## src/rtl/mac_head_receiver_pkg.sv

```systemverilog
// Shared definitions for the MAC receive path: byte-enable encodings,
// the broadcast address and the parser state codes.
package mac_head_receiver_pkg;

    localparam logic [1:0] BE_4B = 2'b00;
    localparam logic [1:0] BE_1B = 2'b01;
    localparam logic [1:0] BE_2B = 2'b10;
    localparam logic [1:0] BE_3B = 2'b11;

    localparam logic [47:0] BCAST_ADDR = 48'hFFFF_FFFF_FFFF;

    typedef enum logic [2:0] {
        ST_IDLE,
        ST_HDR1,
        ST_HDR2,
        ST_HDR3,
        ST_PAYLOAD,
        ST_DROP
    } rx_state_t;

endpackage

```

## src/rtl/mac_head_receiver_realign.sv

```systemverilog
// Payload realignment: shifts the payload up by 16 bits through a residue
// register and produces the registered pl_* stream, including the flush word.
module mac_head_receiver_realign
    import mac_head_receiver_pkg::*;
(
    input  logic        clk,
    input  logic        rst_n,
    input  logic [31:0] rx_data,
    input  logic [1:0]  rx_be,
    input  logic        rx_eof,
    input  logic        load_res,
    input  logic        tail3,
    input  logic        shift,
    output logic [31:0] pl_data,
    output logic [1:0]  pl_be,
    output logic        pl_valid,
    output logic        pl_sof,
    output logic        pl_eof,
    output logic        flush_pend
);

    logic [15:0] res;
    logic        first;
    logic [1:0]  flush_be;

    // The flush word always comes from the residue loaded by the eof word,
    // so a new frame's header words arriving meanwhile cannot disturb it.
    always_ff @(posedge clk or negedge rst_n) begin
        if (!rst_n) begin
            res        <= '0;
            first      <= 1'b0;
            flush_be   <= BE_4B;
            flush_pend <= 1'b0;
            pl_data    <= '0;
            pl_be      <= BE_4B;
            pl_valid   <= 1'b0;
            pl_sof     <= 1'b0;
            pl_eof     <= 1'b0;
        end else begin
            pl_valid   <= 1'b0;
            pl_sof     <= 1'b0;
            pl_eof     <= 1'b0;
            pl_be      <= BE_4B;
            flush_pend <= 1'b0;

            if (flush_pend) begin
                pl_valid <= 1'b1;
                pl_data  <= {res, 16'h0000};
                pl_be    <= flush_be;
                pl_eof   <= 1'b1;
            end

            if (load_res) begin
                res   <= rx_data[15:0];
                first <= 1'b1;
            end

            if (tail3) begin
                pl_valid <= 1'b1;
                pl_sof   <= 1'b1;
                pl_eof   <= 1'b1;
                if (rx_be == BE_3B) begin
                    pl_data <= {rx_data[15:8], 24'h000000};
                    pl_be   <= BE_1B;
                end else begin
                    pl_data <= {rx_data[15:0], 16'h0000};
                    pl_be   <= BE_2B;
                end
            end

            if (shift) begin
                pl_valid <= 1'b1;
                pl_data  <= {res, rx_data[31:16]};
                pl_sof   <= first;
                first    <= 1'b0;
                res      <= rx_data[15:0];
                if (rx_eof) begin
                    case (rx_be)
                        BE_1B: begin
                            pl_be  <= BE_3B;
                            pl_eof <= 1'b1;
                        end
                        BE_2B: pl_eof <= 1'b1;
                        BE_3B: begin
                            flush_pend <= 1'b1;
                            flush_be   <= BE_1B;
                        end
                        default: begin
                            flush_pend <= 1'b1;
                            flush_be   <= BE_2B;
                        end
                    endcase
                end
            end
        end
    end

endmodule

```

## src/rtl/mac_head_receiver.sv

```systemverilog
// MAC receive header parser: header capture, destination filter, drop counter.
// Define MAC_RX_MCAST_EN to also accept group (multicast) destination addresses.
module mac_head_receiver
    import mac_head_receiver_pkg::*;
#(
    parameter int DROP_CNT_W = 16,
    parameter bit PROMISC    = 1'b0
)
(
    input  logic                  clk,
    input  logic                  rst_n,
    input  logic [47:0]           own_addr,
    input  logic [31:0]           rx_data,
    input  logic [1:0]            rx_be,
    input  logic                  rx_valid,
    input  logic                  rx_sof,
    input  logic                  rx_eof,
    output logic [47:0]           hdr_dst,
    output logic [47:0]           hdr_src,
    output logic [15:0]           hdr_type,
    output logic                  hdr_valid,
    output logic [31:0]           pl_data,
    output logic [1:0]            pl_be,
    output logic                  pl_valid,
    output logic                  pl_sof,
    output logic                  pl_eof,
    output logic                  rx_busy,
    output logic                  frm_err,
    output logic [DROP_CNT_W-1:0] drop_cnt
);

    rx_state_t   state, state_nxt;
    logic        err_nxt, hdr_ok_nxt, drop_nxt;
    logic        load_res, tail3, shift;
    logic        flush_pend;
    logic        addr_ok;
    logic [47:0] dst_full;

    // The low dst half is still on rx_data during the w1 decision cycle.
    assign dst_full = {hdr_dst[47:16], rx_data[31:16]};

`ifdef MAC_RX_MCAST_EN
    assign addr_ok = (dst_full == own_addr) || (dst_full == BCAST_ADDR) || PROMISC || dst_full[40];
`else
    assign addr_ok = (dst_full == own_addr) || (dst_full == BCAST_ADDR) || PROMISC;
`endif

    assign rx_busy = (state != ST_IDLE) || flush_pend;

    always_ff @(posedge clk or negedge rst_n) begin
        if (!rst_n) state <= ST_IDLE;
        else        state <= state_nxt;
    end

    always_comb begin
        state_nxt  = state;
        err_nxt    = 1'b0;
        hdr_ok_nxt = 1'b0;
        drop_nxt   = 1'b0;
        load_res   = 1'b0;
        tail3      = 1'b0;
        shift      = 1'b0;
        if (rx_valid) begin
            if (rx_sof) begin
                err_nxt   = (state != ST_IDLE) || rx_eof;
                state_nxt = rx_eof ? ST_IDLE : ST_HDR1;
            end else begin
                case (state)
                    ST_HDR1: begin
                        if (rx_eof) begin
                            err_nxt   = 1'b1;
                            state_nxt = ST_IDLE;
                        end else if (addr_ok) begin
                            state_nxt = ST_HDR2;
                        end else begin
                            drop_nxt  = 1'b1;
                            state_nxt = ST_DROP;
                        end
                    end
                    ST_HDR2: begin
                        err_nxt   = rx_eof;
                        state_nxt = rx_eof ? ST_IDLE : ST_HDR3;
                    end
                    ST_HDR3: begin
                        if (rx_eof) begin
                            state_nxt = ST_IDLE;
                            if (rx_be == BE_1B) begin
                                err_nxt = 1'b1;
                            end else begin
                                hdr_ok_nxt = 1'b1;
                                tail3      = (rx_be != BE_2B);
                            end
                        end else begin
                            hdr_ok_nxt = 1'b1;
                            load_res   = 1'b1;
                            state_nxt  = ST_PAYLOAD;
                        end
                    end
                    ST_PAYLOAD: begin
                        shift = 1'b1;
                        if (rx_eof) state_nxt = ST_IDLE;
                    end
                    ST_DROP: begin
                        if (rx_eof) state_nxt = ST_IDLE;
                    end
                    default: state_nxt = ST_IDLE;
                endcase
            end
        end
    end

    // Header fields are captured word by word and held until the next sof.
    always_ff @(posedge clk or negedge rst_n) begin
        if (!rst_n) begin
            hdr_dst   <= '0;
            hdr_src   <= '0;
            hdr_type  <= '0;
            hdr_valid <= 1'b0;
            frm_err   <= 1'b0;
            drop_cnt  <= '0;
        end else begin
            hdr_valid <= hdr_ok_nxt;
            frm_err   <= err_nxt;
            if (drop_nxt && (drop_cnt != '1)) drop_cnt <= drop_cnt + DROP_CNT_W'(1);
            if (rx_valid) begin
                if (rx_sof) begin
                    hdr_dst[47:16] <= rx_data;
                end else begin
                    case (state)
                        ST_HDR1: begin
                            hdr_dst[15:0]  <= rx_data[31:16];
                            hdr_src[47:32] <= rx_data[15:0];
                        end
                        ST_HDR2: hdr_src[31:0] <= rx_data;
                        ST_HDR3: hdr_type <= rx_data[31:16];
                        default: ;
                    endcase
                end
            end
        end
    end

    mac_head_receiver_realign u_realign (
        .clk        (clk),
        .rst_n      (rst_n),
        .rx_data    (rx_data),
        .rx_be      (rx_be),
        .rx_eof     (rx_eof),
        .load_res   (load_res),
        .tail3      (tail3),
        .shift      (shift),
        .pl_data    (pl_data),
        .pl_be      (pl_be),
        .pl_valid   (pl_valid),
        .pl_sof     (pl_sof),
        .pl_eof     (pl_eof),
        .flush_pend (flush_pend)
    );

endmodule

```

## config.mk

```make
export PLATFORM = asap7
export DESIGN_NAME = mac_head_receiver
export DESIGN_NICKNAME = d
export VERILOG_FILES = /design/src/rtl/mac_head_receiver_pkg.sv /design/src/rtl/mac_head_receiver_realign.sv /design/src/rtl/mac_head_receiver.sv
export SDC_FILE = /design/constraint.sdc
export NUM_CORES = 1
export LEC_CHECK = 0
export BUFFER_PORTS_ARGS = -buffer_cell BUFx2_ASAP7_75t_R
export CAP_MARGIN = 20
export CORE_ASPECT_RATIO = 0.8
export CORE_MARGIN = 1
export CORE_UTILIZATION = 29
export CORNER = BC
export CTS_BUF_LIST = BUFx4_ASAP7_75t_R
export CTS_CLUSTER_SIZE = 8
export DETAILED_ROUTE_END_ITERATION = 10
export HOLD_SLACK_MARGIN = 15.0
export PLACE_DENSITY_LB_ADDON = 0.1
export RECOVER_POWER = 50
export SETUP_SLACK_MARGIN = 50.0
export SYNTH_ARGS = -nofsm -noshare
export SYNTH_HDL_FRONTEND = slang
export SYNTH_SLANG_ARGS = --single-unit
```

## constraint.sdc

```tcl
# times in ps, capacitances in fF
create_clock -name clk -period 440 [get_ports clk]
set_clock_uncertainty 20 [all_clocks]
set_input_delay 132 -clock clk [delete_from_list [all_inputs] [get_ports clk]]
set_output_delay 132 -clock clk [all_outputs]
set_load 2 [all_outputs]
```

# ---- After elaboration in Yosys (flattened, before gate mapping)
# Index checks and enable logic that the tools add are counted.
dict set report word_totals {
  elab_cells 111
  output_inout_bits 168
  regBits 190
}
dict set report classes {
  n_reduce_logical 15
  addsub 1
  bitwise 2
  n_eq_ne 13
  muxes 62
}
# operator count
set ops {}
lappend ops {{$mux 32} 3}
lappend ops {{$eq 48x48->1} 1}
lappend ops {{$eq 48x48->1 const B} 1}
lappend ops {{$mux 1} 41}
lappend ops {{$mux 16} 2}
lappend ops {{$mux 24} 1}
lappend ops {{$add 16x1->16 const B} 1}
lappend ops {{$ne 16x16->1 const B} 1}
lappend ops {{$mux 3} 5}
lappend ops {{$mux 2} 7}
lappend ops {{$pmux 3 s4} 1}
lappend ops {{$reduce_and 3->1} 4}
lappend ops {{$eq 3x2->1 const B} 2}
lappend ops {{$eq 3x3->1 const B} 2}
lappend ops {{$reduce_bool 3->1} 2}
lappend ops {{$eq 2x2->1 const B} 2}
lappend ops {{$pmux 2 s2} 1}
lappend ops {{$reduce_and 2->1} 2}
lappend ops {{$reduce_or 2->1} 2}
lappend ops {{$eq 3x1->1 const B} 1}
lappend ops {{$logic_or 1x1->1} 3}
lappend ops {{$ne 3x1->1 const B} 1}
lappend ops {{$pmux 1 s3} 1}
lappend ops {{$eq 2x1->1 const B} 1}
lappend ops {{4 further kinds} 5}

# ---- Depth between registers and ports, before layout
# Gate-level depths: netlist of run 1.
dict set report logic_depth {
  ltp_word 10
  ltp_mapped 11
  mapped_depth_nobuf 8
}

# ---- Hierarchy
# A second synthesis of run 1 with hierarchy kept.
dict set report hier_totals {
  hier_cells 946
  hier_area_um2 140.114
}
# mod area_per_inst_um2 seq_area_each_um2 cells_each instances
set modules_own_cells {}
lappend modules_own_cells {mac_head_receiver 98.663 50.418 687 1}
lappend modules_own_cells {mac_head_receiver_realign 41.451 21.608 259 1}

# ---- Worst setup path before layout of run 1
# No wires, ideal clock.
dict set report synth_timing {
  kind {input-to-reg}
  start {in rx_valid}
  end {reg u_realign.pl_data[16]}
  arrival_ps 305.9
  required_ps 405.3
  slack_ps 99.5
  path_buffers 3
  path_stages 9
  setup_time_ps 14.7
  path_cell_list {BUFx2 > AND2x2 > AND4x1 > AND3x1 > BUFx2 > OA21x2 > BUFx3 > AO221x1 > OA21x2}
}
dict set report synth_via {
  elab_chain_len 3
  word_cells_on_any_way 5
}
# element line
set synth_rtl {}
lappend synth_rtl {{start: declaration} mac_head_receiver.sv:15} ;# input logic rx_valid,
lappend synth_rtl {{$mux 1} mac_head_receiver.sv:63} ;# if (rx_valid) begin
lappend synth_rtl {{$mux 32} mac_head_receiver_realign.sv:58} ;# if (tail3) begin
lappend synth_rtl {{$mux 32} mac_head_receiver_realign.sv:71} ;# if (shift) begin
lappend synth_rtl {{end signal: assignment} mac_head_receiver_realign.sv:63} ;# pl_data <= {rx_data[15:8], 24'h000000};
lappend synth_rtl {{end signal: assignment} mac_head_receiver_realign.sv:66} ;# pl_data <= {rx_data[15:0], 16'h0000};
lappend synth_rtl {{end signal: assignment} mac_head_receiver_realign.sv:73} ;# pl_data <= {res, rx_data[31:16]};
lappend synth_rtl {{end: declaration} mac_head_receiver_realign.sv:14} ;# output logic [31:0] pl_data,
# Parallel ways exist; a longest one is shown, timed or not.
# A chain may end at the register's enable or synchronous reset.

# ---- Final worst setup path of run 1
dict set report layout_timing {
  start {reg state[1]}
  end {out rx_busy}
}
dict set report layout_via {
  elab_chain_len 2
}
# element line
set layout_rtl {}
lappend layout_rtl {{start: declaration} mac_head_receiver.sv:32} ;# rx_state_t state, state_nxt;
lappend layout_rtl {{start signal: assignment} mac_head_receiver.sv:52} ;# else state <= state_nxt;
lappend layout_rtl {{$reduce_bool 3->1} mac_head_receiver.sv:48} ;# assign rx_busy = (state != ST_IDLE) || flush_pend;
lappend layout_rtl {{$logic_or 1x1->1} mac_head_receiver.sv:48}
lappend layout_rtl {{end: declaration} mac_head_receiver.sv:27} ;# output logic rx_busy,
# Every way passes these cells.

==> impl_results.md, run 1 <==
- Port bufs: 254
- Die Ht: 21.3 microns
- Skew-Pair Late Insertion Delay: 62 ps
- Synth Area per Inst: 0.147 sq um
- Period utilization: 76.2%
- Top cell type's share of synthesized area: 53.3%
- PostCTS Resize Cnt: 0
- Htree depth: 4
- Remaining DRCs: 0
- Final Hold Viols: 0
- Post-Route WL: 4110 microns
- Via-to-Cell Ratio: 6.72
- Starting Density: 29.3%
- DP Area: 164 sq um
- I/O pin cnt: 255
- MaxCap Viol Count: 0
- Detail Route Antenna Nets: 0
- TritonCTS clock tree: done
- Overflow after GRT: 0
- Worst setup EP type: output port
- Setup TNS: 0 ps
- Total power: 1.86 mW
- Tot GR Track Use: 8.78%
- Max frequency: 2.98 GHz
- Die Wd: 26.1 microns
- Mapped Area: 135 sq um
- Crit path arrival time: 183 ps
- FF+latch count, synth: 190
- FILL cells: 2390
- Library cells used by synthesis: 33
- First-pass GRT wire length: 5800 microns
- Number of synthesis warnings: 1
- Post-layout minimum cycle time: 335 ps
- Peak supply drop: 2.22 mV
- Total power per unit cell area: 11200 nW/um^2
- Dominant cells by area after synthesis: DFFASRHQNx1 (53%), AO21x1 (8.5%), INVx1 (6.2%), NOR2x1 (6.0%), XNOR2x2 (4.0%)
- Final instance area: 167 sq um
- N_diodes: 0
- Min-Delay Path Class: register to register
- Status: complete, no violations
- Pin count of the biggest net entering global routing: 52
- # clock sinks: 190
- Final HPWL DP: 3060 microns
- Share of cells above drive strength 1: 30.5%
- Mapped Cells: 922
- Post-CTS Setup Inserts: 0
- Final setup violation count: 0
- Startpoint Class: register
- Worst-case clock buffer depth: 2
- WHS: 19.2 ps
- Vias in the first global route: 9141
- Number of DRC markers in iteration 0: 149
- DRT Pass-1 Iters: 4
- P_leak: 84.8 nW
- Worst-Margin Slew: 209 ps
- Slew headroom: 34.6%
- Clk pin slew, worst setup/hold paths: 22 ps
- Cell taking the most area after synthesis: DFFASRHQNx1
- Vias: 10200
- Most common cell in the synthesized netlist: INVx1
- Gpl congestion: 0.567
- Worst Path Max Fanout: 10
- Register area share after synthesis: 53.3%
- Die area: 557 sq um
- RSZ-0062 raised after global routing: false
- Crit path kind: register to output port
- Fin util: 36.2%
- Num CTS Buffers: 17
- Layout area overhead: 23.6%
- Most frequent cells after synthesis: INVx1 (192), DFFASRHQNx1 (190), AO21x1 (132)
- Top FF cell, synth: DFFASRHQNx1
- WL per Instance: 2.72 microns
- Core area: 462 sq um
- Asr flop ratio synth: 100%
- Nets: 1443
- Clk root buf: BUFx4
- Worst EP required: 288 ps
- Max-slew violations: 0
- Row cnt: 71
- CTS Hold Bufs: 0
-- metrics by stage --
step | setup WS [ps] | std cells
5_1_grt | 94.9 | 1511
4_1_cts | 102 | 1511
6_report | 105 | 1511
3_5_place_dp | 69.5 | 1479
2_1_floorplan | 99.5 | 1111
3_3_place_gp | 69.5 | 1479
-- worst paths after layout --
path | from | endpoint | slack [ps] | depth (start not counted)
setup / recovery | state[1] | rx_busy | 105 | 3
hold / removal | u_realign.first | u_realign.pl_sof | 19 | 1
setup reg to reg | state[2] | u_realign.pl_data[6] | 142 | 6
hold reg to reg | u_realign.first | u_realign.pl_sof | 19 | 1
max in group asynchronous | rst_n | u_realign.res[13] | 190 | 2
min in group asynchronous | rst_n | hdr_src[35] | 70 | 1
-- cells in the final DEF, fill, tap and decap left out, types with 5 or more instances in the layout --
cell type    Yosys  routed
DFFASRHQNx1    190     190
TIEHIx1          1     190
XOR2x2          16      16
AND3x1          45      45
AOI21x1          9       9
OA21x2          17      17
AND4x2           5       5
OR4x1           18      18
AND2x2          21      21
AND4x1          10      10
BUFx2           40     264
OR3x1            5       5
AO22x1          16      16
AO221x1          9       9
INVx1          192     193
OA211x2         10      10
OR5x1            7       7
XNOR2x2         34      34
NAND2x1         13      13
BUFx3            5       7
AO21x1         132     132
BUFx4            1      20
NOR2x1          93      93
INVx2            2       6
XNOR2x1         12      12
-- layer usage --
metal	part of all wire (%)	GRT usage, %	routed length [microns]	vias up
M3	43	15.5	1770	621
M5	3.9	2.37	160	0
M6	0	0	0	0
M2	44	22.1	1800	5776
M7	0	0	0	-
M1	-	-	-	3596
M4	9.3	3.56	382	161
-- critical path, cell delays in order (launching register included) --
cell         delay (ps)
DFFASRHQNx1          66
AND4x1               32
INVx1                 7
BUFx2                16
-- cell type report --
class | instances | area [sq um] | share of cell area [%]
Clock inverter | 12 | 0.889 | 0.533
Clock buffer | 20 | 2.04 | 1.22
Sequential cell | 190 | 72.0 | 43.1
Timing Repair Buffer | 274 | 20.3 | 12.2
Multi-Input combinational cell | 489 | 50.8 | 30.4
Inverter | 194 | 8.50 | 5.09
Tie cell | 190 | 8.31 | 4.98
Tap cell | 142 | 4.14 | 2.48
-- power by group --
part	total, mW	switching [mW]	internal (mW)
Combinational	0.632	0.314	0.318
Clock	0.357	0.236	0.122
Sequential	0.873	0.114	0.758
-- logic make-up (layout without fill, tap and decap cells) --
kind of cell	count (synthesis)	in the layout	share of synthesized area, %
buf+inv	242	500	9.08
simple gates	230	230	15.7
compound gates	197	197	14.4
flops	190	190	53.3
xor+xnor	62	62	7.49
other cells	1	190	0.0324
-- flip-flops by register name, indices dropped and copies added, names as in the netlist, 2 cells and up --
register            flops
drop_cnt               16
hdr_dst                48
hdr_src                48
hdr_type               16
state                   3
u_realign.flush_be      2
u_realign.pl_be         2
u_realign.pl_data      32
u_realign.res          16
Power figures use the tool's default switching activity.
==> inputs of run 2 (changes only) <==
--- a/config.mk
+++ b/config.mk
@@ -5,6 +5,7 @@
 export SDC_FILE = /design/constraint.sdc
 export NUM_CORES = 1
 export LEC_CHECK = 0
+export ABC_AREA = 1
 export BUFFER_PORTS_ARGS = -buffer_cell BUFx2_ASAP7_75t_R
 export CAP_MARGIN = 20
 export CORE_ASPECT_RATIO = 0.8
==> constraint.sdc (replaced) <==
# times in ps, capacitances in fF
create_clock -name clk -period 330 [get_ports clk]
set_clock_uncertainty 20 [all_clocks]
set_input_delay 99 -clock clk [delete_from_list [all_inputs] [get_ports clk]]
set_output_delay 99 -clock clk [all_outputs]
set_load 2 [all_outputs]
==> run 2 against run 1 <==
Clock power rose by 33%; synthesized cell count grew 14%; synthesized area up 9.5%; non-clock buffer count grew 55; routed wire length increased by 9.8%; worst setup slack lost 71 ps; sequential cell count unchanged; sequential power is 43% higher; sequential share of layout area is 4.4 points lower.
==> impl_results.md, run 2 <==
- Clk pin slew, worst setup/hold paths: 23 ps (was 22 ps)
- M2 WL: 2060 microns (was 1800 microns)
- Worst EP required: 360 ps (was 288 ps)
- Total power per unit cell area: 15600 nW/um^2 (was 11200 nW/um^2)
- Crit path kind: register to register (was register to output port)
- Layout area overhead: 25.7% (was 23.6%)
- Dominant cells by area after synthesis: DFFASRHQNx1 (49%), AO21x1 (7.7%), NOR2x1 (7.7%), INVx1 (6.2%), NAND2x1 (4.6%) (was DFFASRHQNx1 (53%), AO21x1 (8.5%), INVx1 (6.2%), NOR2x1 (6.0%), XNOR2x2 (4.0%))
- Detail Route Antenna Nets: 0 (unchanged)
- First-pass GRT wire length: 6350 microns (was 5800 microns)
- Row cnt: 74 (was 71)
- FILL cells: 2709 (was 2390)
- Register area share after synthesis: 48.7% (was 53.3%)
- Number of DRC markers in iteration 0: 323 (was 149)
- Crit path cell chain: BUFx2, INVx1, NOR2x1, AND3x1, INVx1, AND3x4, INVx1, OA22x2 (was AND4x1, INVx1, BUFx2)
- Adder-Cell Fraction of Synth Area: 0% (unchanged)
- Mapped Area: 148 sq um (was 135 sq um)
- Num CTS Buffers: 17 (unchanged)
- M3 WL: 1860 microns (was 1770 microns)
- Status: complete, no violations (unchanged)
- Most common cell in the synthesized netlist: INVx1 (unchanged)
- I/O pin cnt: 255 (unchanged)
- Top FF cell, synth: DFFASRHQNx1 (unchanged)
- Overflow after GRT: 0 (unchanged)
- Number of synthesis warnings: 1 (unchanged)
- CP peak stage delay: 51 ps (was 66 ps)
- Core area: 504 sq um (was 462 sq um)
- Die Wd: 27.2 microns (was 26.1 microns)
- Top flop regs: hdr_dst (48), hdr_src (48), u_realign.pl_data (32) (unchanged)
- MaxCap Viol Count: 0 (unchanged)
- Peak supply drop: 3.00 mV (was 2.22 mV)
- Mapped Cells: 1054 (was 922)
- Register share of total power: 43.0% (was 46.9%)
- Min-delay src: u_realign.pl_data[18] (was u_realign.first)
- Final Hold Viols: 0 (unchanged)
- Library cells used by synthesis: 36 (was 33)
- Compound-Gate Fraction of Synth Area: 15.5% (was 14.4%)
- Gpl congestion: 0.564 (was 0.567)
- Startpoint Class: register (unchanged)
- Most common cell after layout, fill and taps aside: BUFx2 (unchanged)
- Main combinational cell family by area after synthesis: simple AND/OR/NAND/NOR gates (unchanged)
- Commonest cells after routing, fill and taps aside: BUFx2 (269), INVx1 (208), DFFASRHQNx1 (190), TIEHIx1 (190), AO21x1 (131) (was BUFx2 (264), INVx1 (193), DFFASRHQNx1 (190), TIEHIx1 (190), AO21x1 (132))
- Post-Layout Cell Count: 1738 (was 1511)
- Worst setup EP type: register (was output port)
- Period utilization: 89.9%
- Tot GR Track Use: 9.02% (was 8.78%)
- Starting Density: 29.3% (about the same)
- Worst Setup SP: state[1] (unchanged)
- Top cell type's share of synthesized area: 48.7% (was 53.3%)
- Critical Path Slowest Stage Cell: INVx1 (was DFFASRHQNx1)
- Most frequent cells after synthesis: INVx1 (210), DFFASRHQNx1 (190), AO21x1 (131) (was INVx1 (192), DFFASRHQNx1 (190), AO21x1 (132))
- P_leak: 88.5 nW (was 84.8 nW)
- Vias in the first global route: 9977 (was 9141)
- N_diodes: 0 (unchanged)
- Slew headroom: 38.3% (was 34.6%)
- Clk root buf: BUFx4 (unchanged)
- Dpl cells: 1667 (was 1479)
- DRT Pass-1 Iters: 4 (unchanged)
- Worst Path Max Fanout: 18 (was 10)
- Pin count of the biggest net entering global routing: 56 (was 52)
- Post-Route WL: 4520 microns (was 4110 microns)
- Most frequent CP cell: INVx1
- Pre-CTS setup slack: 15.0 ps (was 69.5 ps)
- Crit path arrival time: 327 ps (was 183 ps)
- Nets: 1630 (was 1443)
- Max frequency: 3.37 GHz
- Worst-Margin Slew: 197 ps (was 209 ps)
- WL per Instance: 2.60 microns (was 2.72 microns)
- Share of cells above drive strength 1: 31.1% (was 30.5%)
- Min-Delay Path Class: register to register (unchanged)
- # clock sinks: 190 (unchanged)
- Sw frac: 36.7% (was 35.7%)
- Xor/xnor cell area share of the yosys netlist: 5.64% (was 7.49%)
- Port bufs: 254 (unchanged)
- Die Ht: 22.2 microns (was 21.3 microns)
- RSZ-0062 raised after global routing: true (was false)
- Skew-Pair Late Insertion Delay: 65 ps (was 62 ps)
- FF+latch count, synth: 190 (unchanged)
- M4 WL: 376 microns (was 382 microns)
- Remaining DRCs: 0 (unchanged)
- Fin util: 36.9% (was 36.2%)
- Die area: 605 sq um (was 557 sq um)
- Via-to-Cell Ratio: 6.43 (was 6.72)
- Synth Area per Inst: 0.140 sq um (was 0.147 sq um)
- Max-slew violations: 0 (unchanged)
- Internal power: 1.84 mW (was 1.20 mW)
- Htree depth: 4 (unchanged)
- TritonCTS clock tree: done (unchanged)
- Vias: 11200 (was 10200)
- Worst-case clock buffer depth: 2 (unchanged)
- Asr flop ratio synth: 100% (unchanged)
- Worst r2r src: state[1] (was state[2])
- Clock share of power: 16.4% (was 19.2%)
- Post-synthesis simple-gate area fraction: 21.1% (was 15.7%)
- Setup ws final: 33.4 ps (was 105 ps)
- Final setup violation count: 0 (unchanged)
- Post-layout minimum cycle time: 297 ps
- Share of total power in combinational logic: 40.7% (was 33.9%)
- Final HPWL DP: 3300 microns (was 3060 microns)
- Setup TNS: 0 ps (unchanged)
- Net Sw Power: 1.06 mW (was 0.664 mW)
- Cell taking the most area after synthesis: DFFASRHQNx1 (unchanged)
==> run 2: path summary, 6_finish.rpt <==
kind	endpoint	slack [ps]	cells past startpoint
worst min-delay path	u_realign.pl_data[18]	20	1
worst min register to register	u_realign.pl_data[18]	20	1
min in group asynchronous	drop_cnt[14]	38	2
worst max register to register	u_realign.pl_data[25]	33	8
max in group asynchronous	hdr_src[33]	117	3
worst max-delay path	u_realign.pl_data[25]	33	8
==> run 2: cell type report <==
cell class	count	area, sq um	area share [%]
tap	186	5.42	2.92
sequential	190	72.0	38.8
inverter	215	9.61	5.17
clock buffer	18	1.84	0.989
timing repair buffer	329	25.1	13.5
clock inverter	10	1.09	0.588
tie	190	8.31	4.47
multi-input combinational	600	62.4	33.6
==> run 2: per-stage QoR <==
step                instance area (sq um)  power (mW)  hold slack [ps]
floorplan                             157        2.00             18.3
global placement                      180        2.43             19.7
detailed placement                    180        2.43             19.5
CTS                                   185        2.92             17.8
global route                          186        3.02             21.5
finish                                186        2.90             20.1
==> run 2: cell families after synthesis <==
kind of cell,after synthesis
xor gates and xnor gates,52
DFF,190
other,1
buffers and inverters,263
and+or+nand+nor,324
AOI/OAI and AO/OA,224
==> run 2: power by group through the flow <==
stage / clock (mW) / combinational, mW / sequential [mW]
3_5_place_dp: 0 / 1.14 / 1.29
3_3_place_gp: 0 / 1.14 / 1.29
4_1_cts: 0.488 / 1.18 / 1.25
6_report: 0.475 / 1.18 / 1.25
5_1_grt: 0.515 / 1.25 / 1.26
2_1_floorplan: 0 / 0.738 / 1.26
==> run 2: per-layer routing <==
layer	GRT usage, %	share of wire (%)	vias up
M1	-	-	4061
M2	23.3	46	6313
M3	15.0	41	605
M4	3.30	8.3	196
M5	3.33	4.8	0
M6	0	0	0
M7	0	0	-
==> run 2: critical path: cells and delay by family, from the launching register on <==
kind                   cells  cell delay, ps
buffers and inverters      4              98
AND/OR/NAND/NOR            3              81
flip-flops                 1              46
AO/OA/AOI/OAI              1              33
==> run 2: repair_timing <==
item	CTS	global route
setup buffers	21	21
endpoints found under the hold margin	0	1
pin swaps	0	1
hold buffers	0	1
endpoints found under the setup margin	15	17
resized for setup	0	6
==> inputs of run 3 (changes only) <==
==> constraint.sdc (replaced) <==
# times in ps, capacitances in fF
create_clock -name clk -period 240 [get_ports clk]
set_clock_uncertainty 20 [all_clocks]
set_input_delay 72 -clock clk [delete_from_list [all_inputs] [get_ports clk]]
set_output_delay 72 -clock clk [all_outputs]
set_load 2 [all_outputs]
==> run 3 against run 2 <==
The flow now finishes with violations (setup timing); sequential power increased by 36%; worst setup slack worse by 53 ps; utilization is 8.9 points higher; die area is the same; power is 63% higher; hold slack gained 1.8 ps; critical path type is now register to output port.
==> impl_results.md, run 3 (synthesis gave the netlist of run 2 again) <==
- Worst-Margin Slew: 93.4 ps (was 197 ps)
- RSZ-0062 raised after global routing: true (unchanged)
- Tot GR Track Use: 9.82% (was 9.02%)
- Pin count of the biggest net entering global routing: 37 (was 56)
- Clk pin slew, worst setup/hold paths: 25 ps (was 23 ps)
- Final instance area: 231 sq um (was 186 sq um)
- Share of cells above drive strength 1: 50.2% (was 31.1%)
- # clock sinks: 190 (unchanged)
- DP Area: 191 sq um (was 180 sq um)
- Final Hold Viols: 0 (unchanged)
- Worst Path Max Fanout: 2 (was 18)
- Overflow after GRT: 0 (unchanged)
- Die area: 605 sq um (unchanged)
- Post-Route WL: 4940 microns (was 4520 microns)
- Starting Density: 29.3% (unchanged)
- Crit Reg-Reg Endpoint: drop_cnt[7] (was u_realign.pl_data[25])
- Total power per unit cell area: 20600 nW/um^2 (was 15600 nW/um^2)
- CP endpoint: rx_busy (was u_realign.pl_data[25])
- Crit path arrival time: 168 ps (was 327 ps)
- Detail Route Antenna Nets: 0 (unchanged)
- DRT Pass-1 Iters: 4 (unchanged)
- Min-Delay Path Class: primary input to register (was register to register)
- Worst-case clock buffer depth: 2 (unchanged)
- TritonCTS clock tree: done (unchanged)
- Nets: 1945 (was 1630)
- Startpoint Class: register (unchanged)
- MaxCap Viol Count: 0 (unchanged)
- Post-layout minimum cycle time: 260 ps
- I/O pin cnt: 255 (unchanged)
- Failing checks: setup timing
- M2 WL: 2080 microns (was 2060 microns)
- Htree depth: 4 (unchanged)
- First-pass GRT wire length: 6950 microns (was 6350 microns)
- Die Ht: 22.2 microns (unchanged)
- Pre-CTS setup slack: -37.9 ps (was 15.0 ps)
- Final setup violation count: 26 (was 0)
- Status: complete, but fails checks (was complete, no violations)
- Remaining DRCs: 0 (unchanged)
- Final HPWL DP: 3480 microns (was 3300 microns)
- Worst EP required: 148 ps (was 360 ps)
- Setup ws final: -20.0 ps (was 33.4 ps)
- Skew-Pair Late Insertion Delay: 65 ps (about the same)
- CP peak stage delay: 46 ps (was 51 ps)
- Worst r2r src: drop_cnt[0] (was state[1])
- M4 WL: 409 microns (was 376 microns)
- FILL cells: 2802 (was 2709)
- Num CTS Buffers: 17 (unchanged)
- FF+latch area: 72.0 sq um (unchanged)
- Max-slew violations: 0 (unchanged)
- Most common cell after layout, fill and taps aside: BUFx3 (was BUFx2)
- Port bufs: 254 (unchanged)
- Vias: 12600 (was 11200)
- Slew headroom: 70.8% (was 38.3%)
- Core area: 504 sq um (unchanged)
- Peak supply drop: 4.74 mV (was 3.00 mV)
- Dpl cells: 1774 (was 1667)
- Gpl congestion: 0.601 (was 0.564)
- Row cnt: 74 (unchanged)
- Vias in the first global route: 11300 (was 9977)
- N_diodes: 0 (unchanged)
- Multi-input gate area: 67.5 sq um (was 62.4 sq um)
- Via-to-Cell Ratio: 6.14 (was 6.43)
- Top flop regs: hdr_dst (48), hdr_src (48), u_realign.pl_data (32) (unchanged)
- Worst setup EP type: output port (was register)
- P_leak: 139 nW (was 88.5 nW)
- WL per Instance: 2.40 microns (was 2.60 microns)
- Layout area overhead: 55.9% (was 25.7%)
- Commonest cells after routing, fill and taps aside: BUFx3 (412), DFFASRHQNx1 (190), TIEHIx1 (190) (was BUFx2 (269), INVx1 (208), DFFASRHQNx1 (190), TIEHIx1 (190), AO21x1 (131))
- Crit path kind: register to output port (was register to register)
- Max frequency: 3.85 GHz
- Number of DRC markers in iteration 0: 196 (was 323)
- Period utilization: 108%
- Crit path cell chain: BUFx3, AND3x1, NAND2x1, BUFx3 (was BUFx2, INVx1, NOR2x1, AND3x1, INVx1, AND3x4, INVx1, OA22x2)
- Critical Path Slowest Stage Cell: DFFASRHQNx1 (was INVx1)
- FF-to-FF path depth: 11 (was 8)
- WHS: 21.9 ps (was 20.1 ps)
- Worst Setup SP: state[0] (was state[1])
- M3 WL: 2220 microns (was 1860 microns)
- Die Wd: 27.2 microns (unchanged)
- Post-Layout Cell Count: 2057 (was 1738)
- R2R setup slack: -10 ps (was 33 ps)
- Setup TNS: -182 ps (was 0 ps)
- Most frequent CP cell: BUFx3 (was INVx1)
- Clk root buf: BUFx4 (unchanged)
run 3: changes by cell type in the layout (fill, tap and decap cells not counted), moves of 35 or more:
cell,before,now
BUFx2,269,134
BUFx3,56,412
BUFx6f,4,74
INVx1,208,151
INVx2,7,56
NOR2x1,130,95
NOR2x2,4,39
run 3: metal layers:
metal,part of all wire (%),global-route usage [%]
M4,8.3,3.34
M2,42,23.7
M3,45,17.9
M6,0.22,0.207
M7,0,0
M5,4.4,3.38
run 3: how the worst min path moves through the flow:
stage,from,endpoint,slack [ps],cells after the start
after global placement,u_realign.pl_data[20],u_realign.pl_data[20],19,1
after floorplan,u_realign.pl_data[16],u_realign.pl_data[16],18,1
final,rx_data[12],u_realign.res[12],22,3
after global routing,rx_data[12],u_realign.res[12],16,3
after detailed placement,u_realign.pl_data[19],u_realign.pl_data[19],20,1
after CTS,rx_data[4],hdr_dst[20],15,3
run 3: power breakdown:
group	internal, mW	switching (mW)	leakage (nW)	total [mW]
clock network	0.216	0.485	2.34	0.701
logic	1.33	1.01	115	2.34
registers	1.53	0.176	21.6	1.70
run 3: area by class of cell:
class	instances	share of cell area, %
clock buffers	17	0.753
clock inverters	15	1.06
inverters	215	4.68
multi-input cells	600	29.3
flip-flops and latches	190	31.2
well taps	186	2.35
tie cells	190	3.61
repair buffers	640	26.8
repair inverters	4	0.183
run 3: what timing repair did:
item | in CTS | in global routing
endpoints found under the setup margin | 324 | 326
setup buffers | 136 | 51
hold buffers | 31 | 6
endpoints found under the hold margin | 83 | 7
pin swaps | 57 | 41
gates cloned | 22 | 5
resized for setup | 350 | 91
run 3: through the flow:
step	utilization (%)	power [mW]
6_report	45.7	4.74
5_1_grt	45.7	4.91
4_1_cts	43.8	4.61
3_5_place_dp	38.0	3.45
3_3_place_gp	38.0	3.45
2_1_floorplan	-	2.78
run 3: critical path: cells and delay by family, from the launching register on:
family	cells	cell delay [ps]
DFF	1	46
buffers and inverters	2	32
and+or+nand+nor	2	28
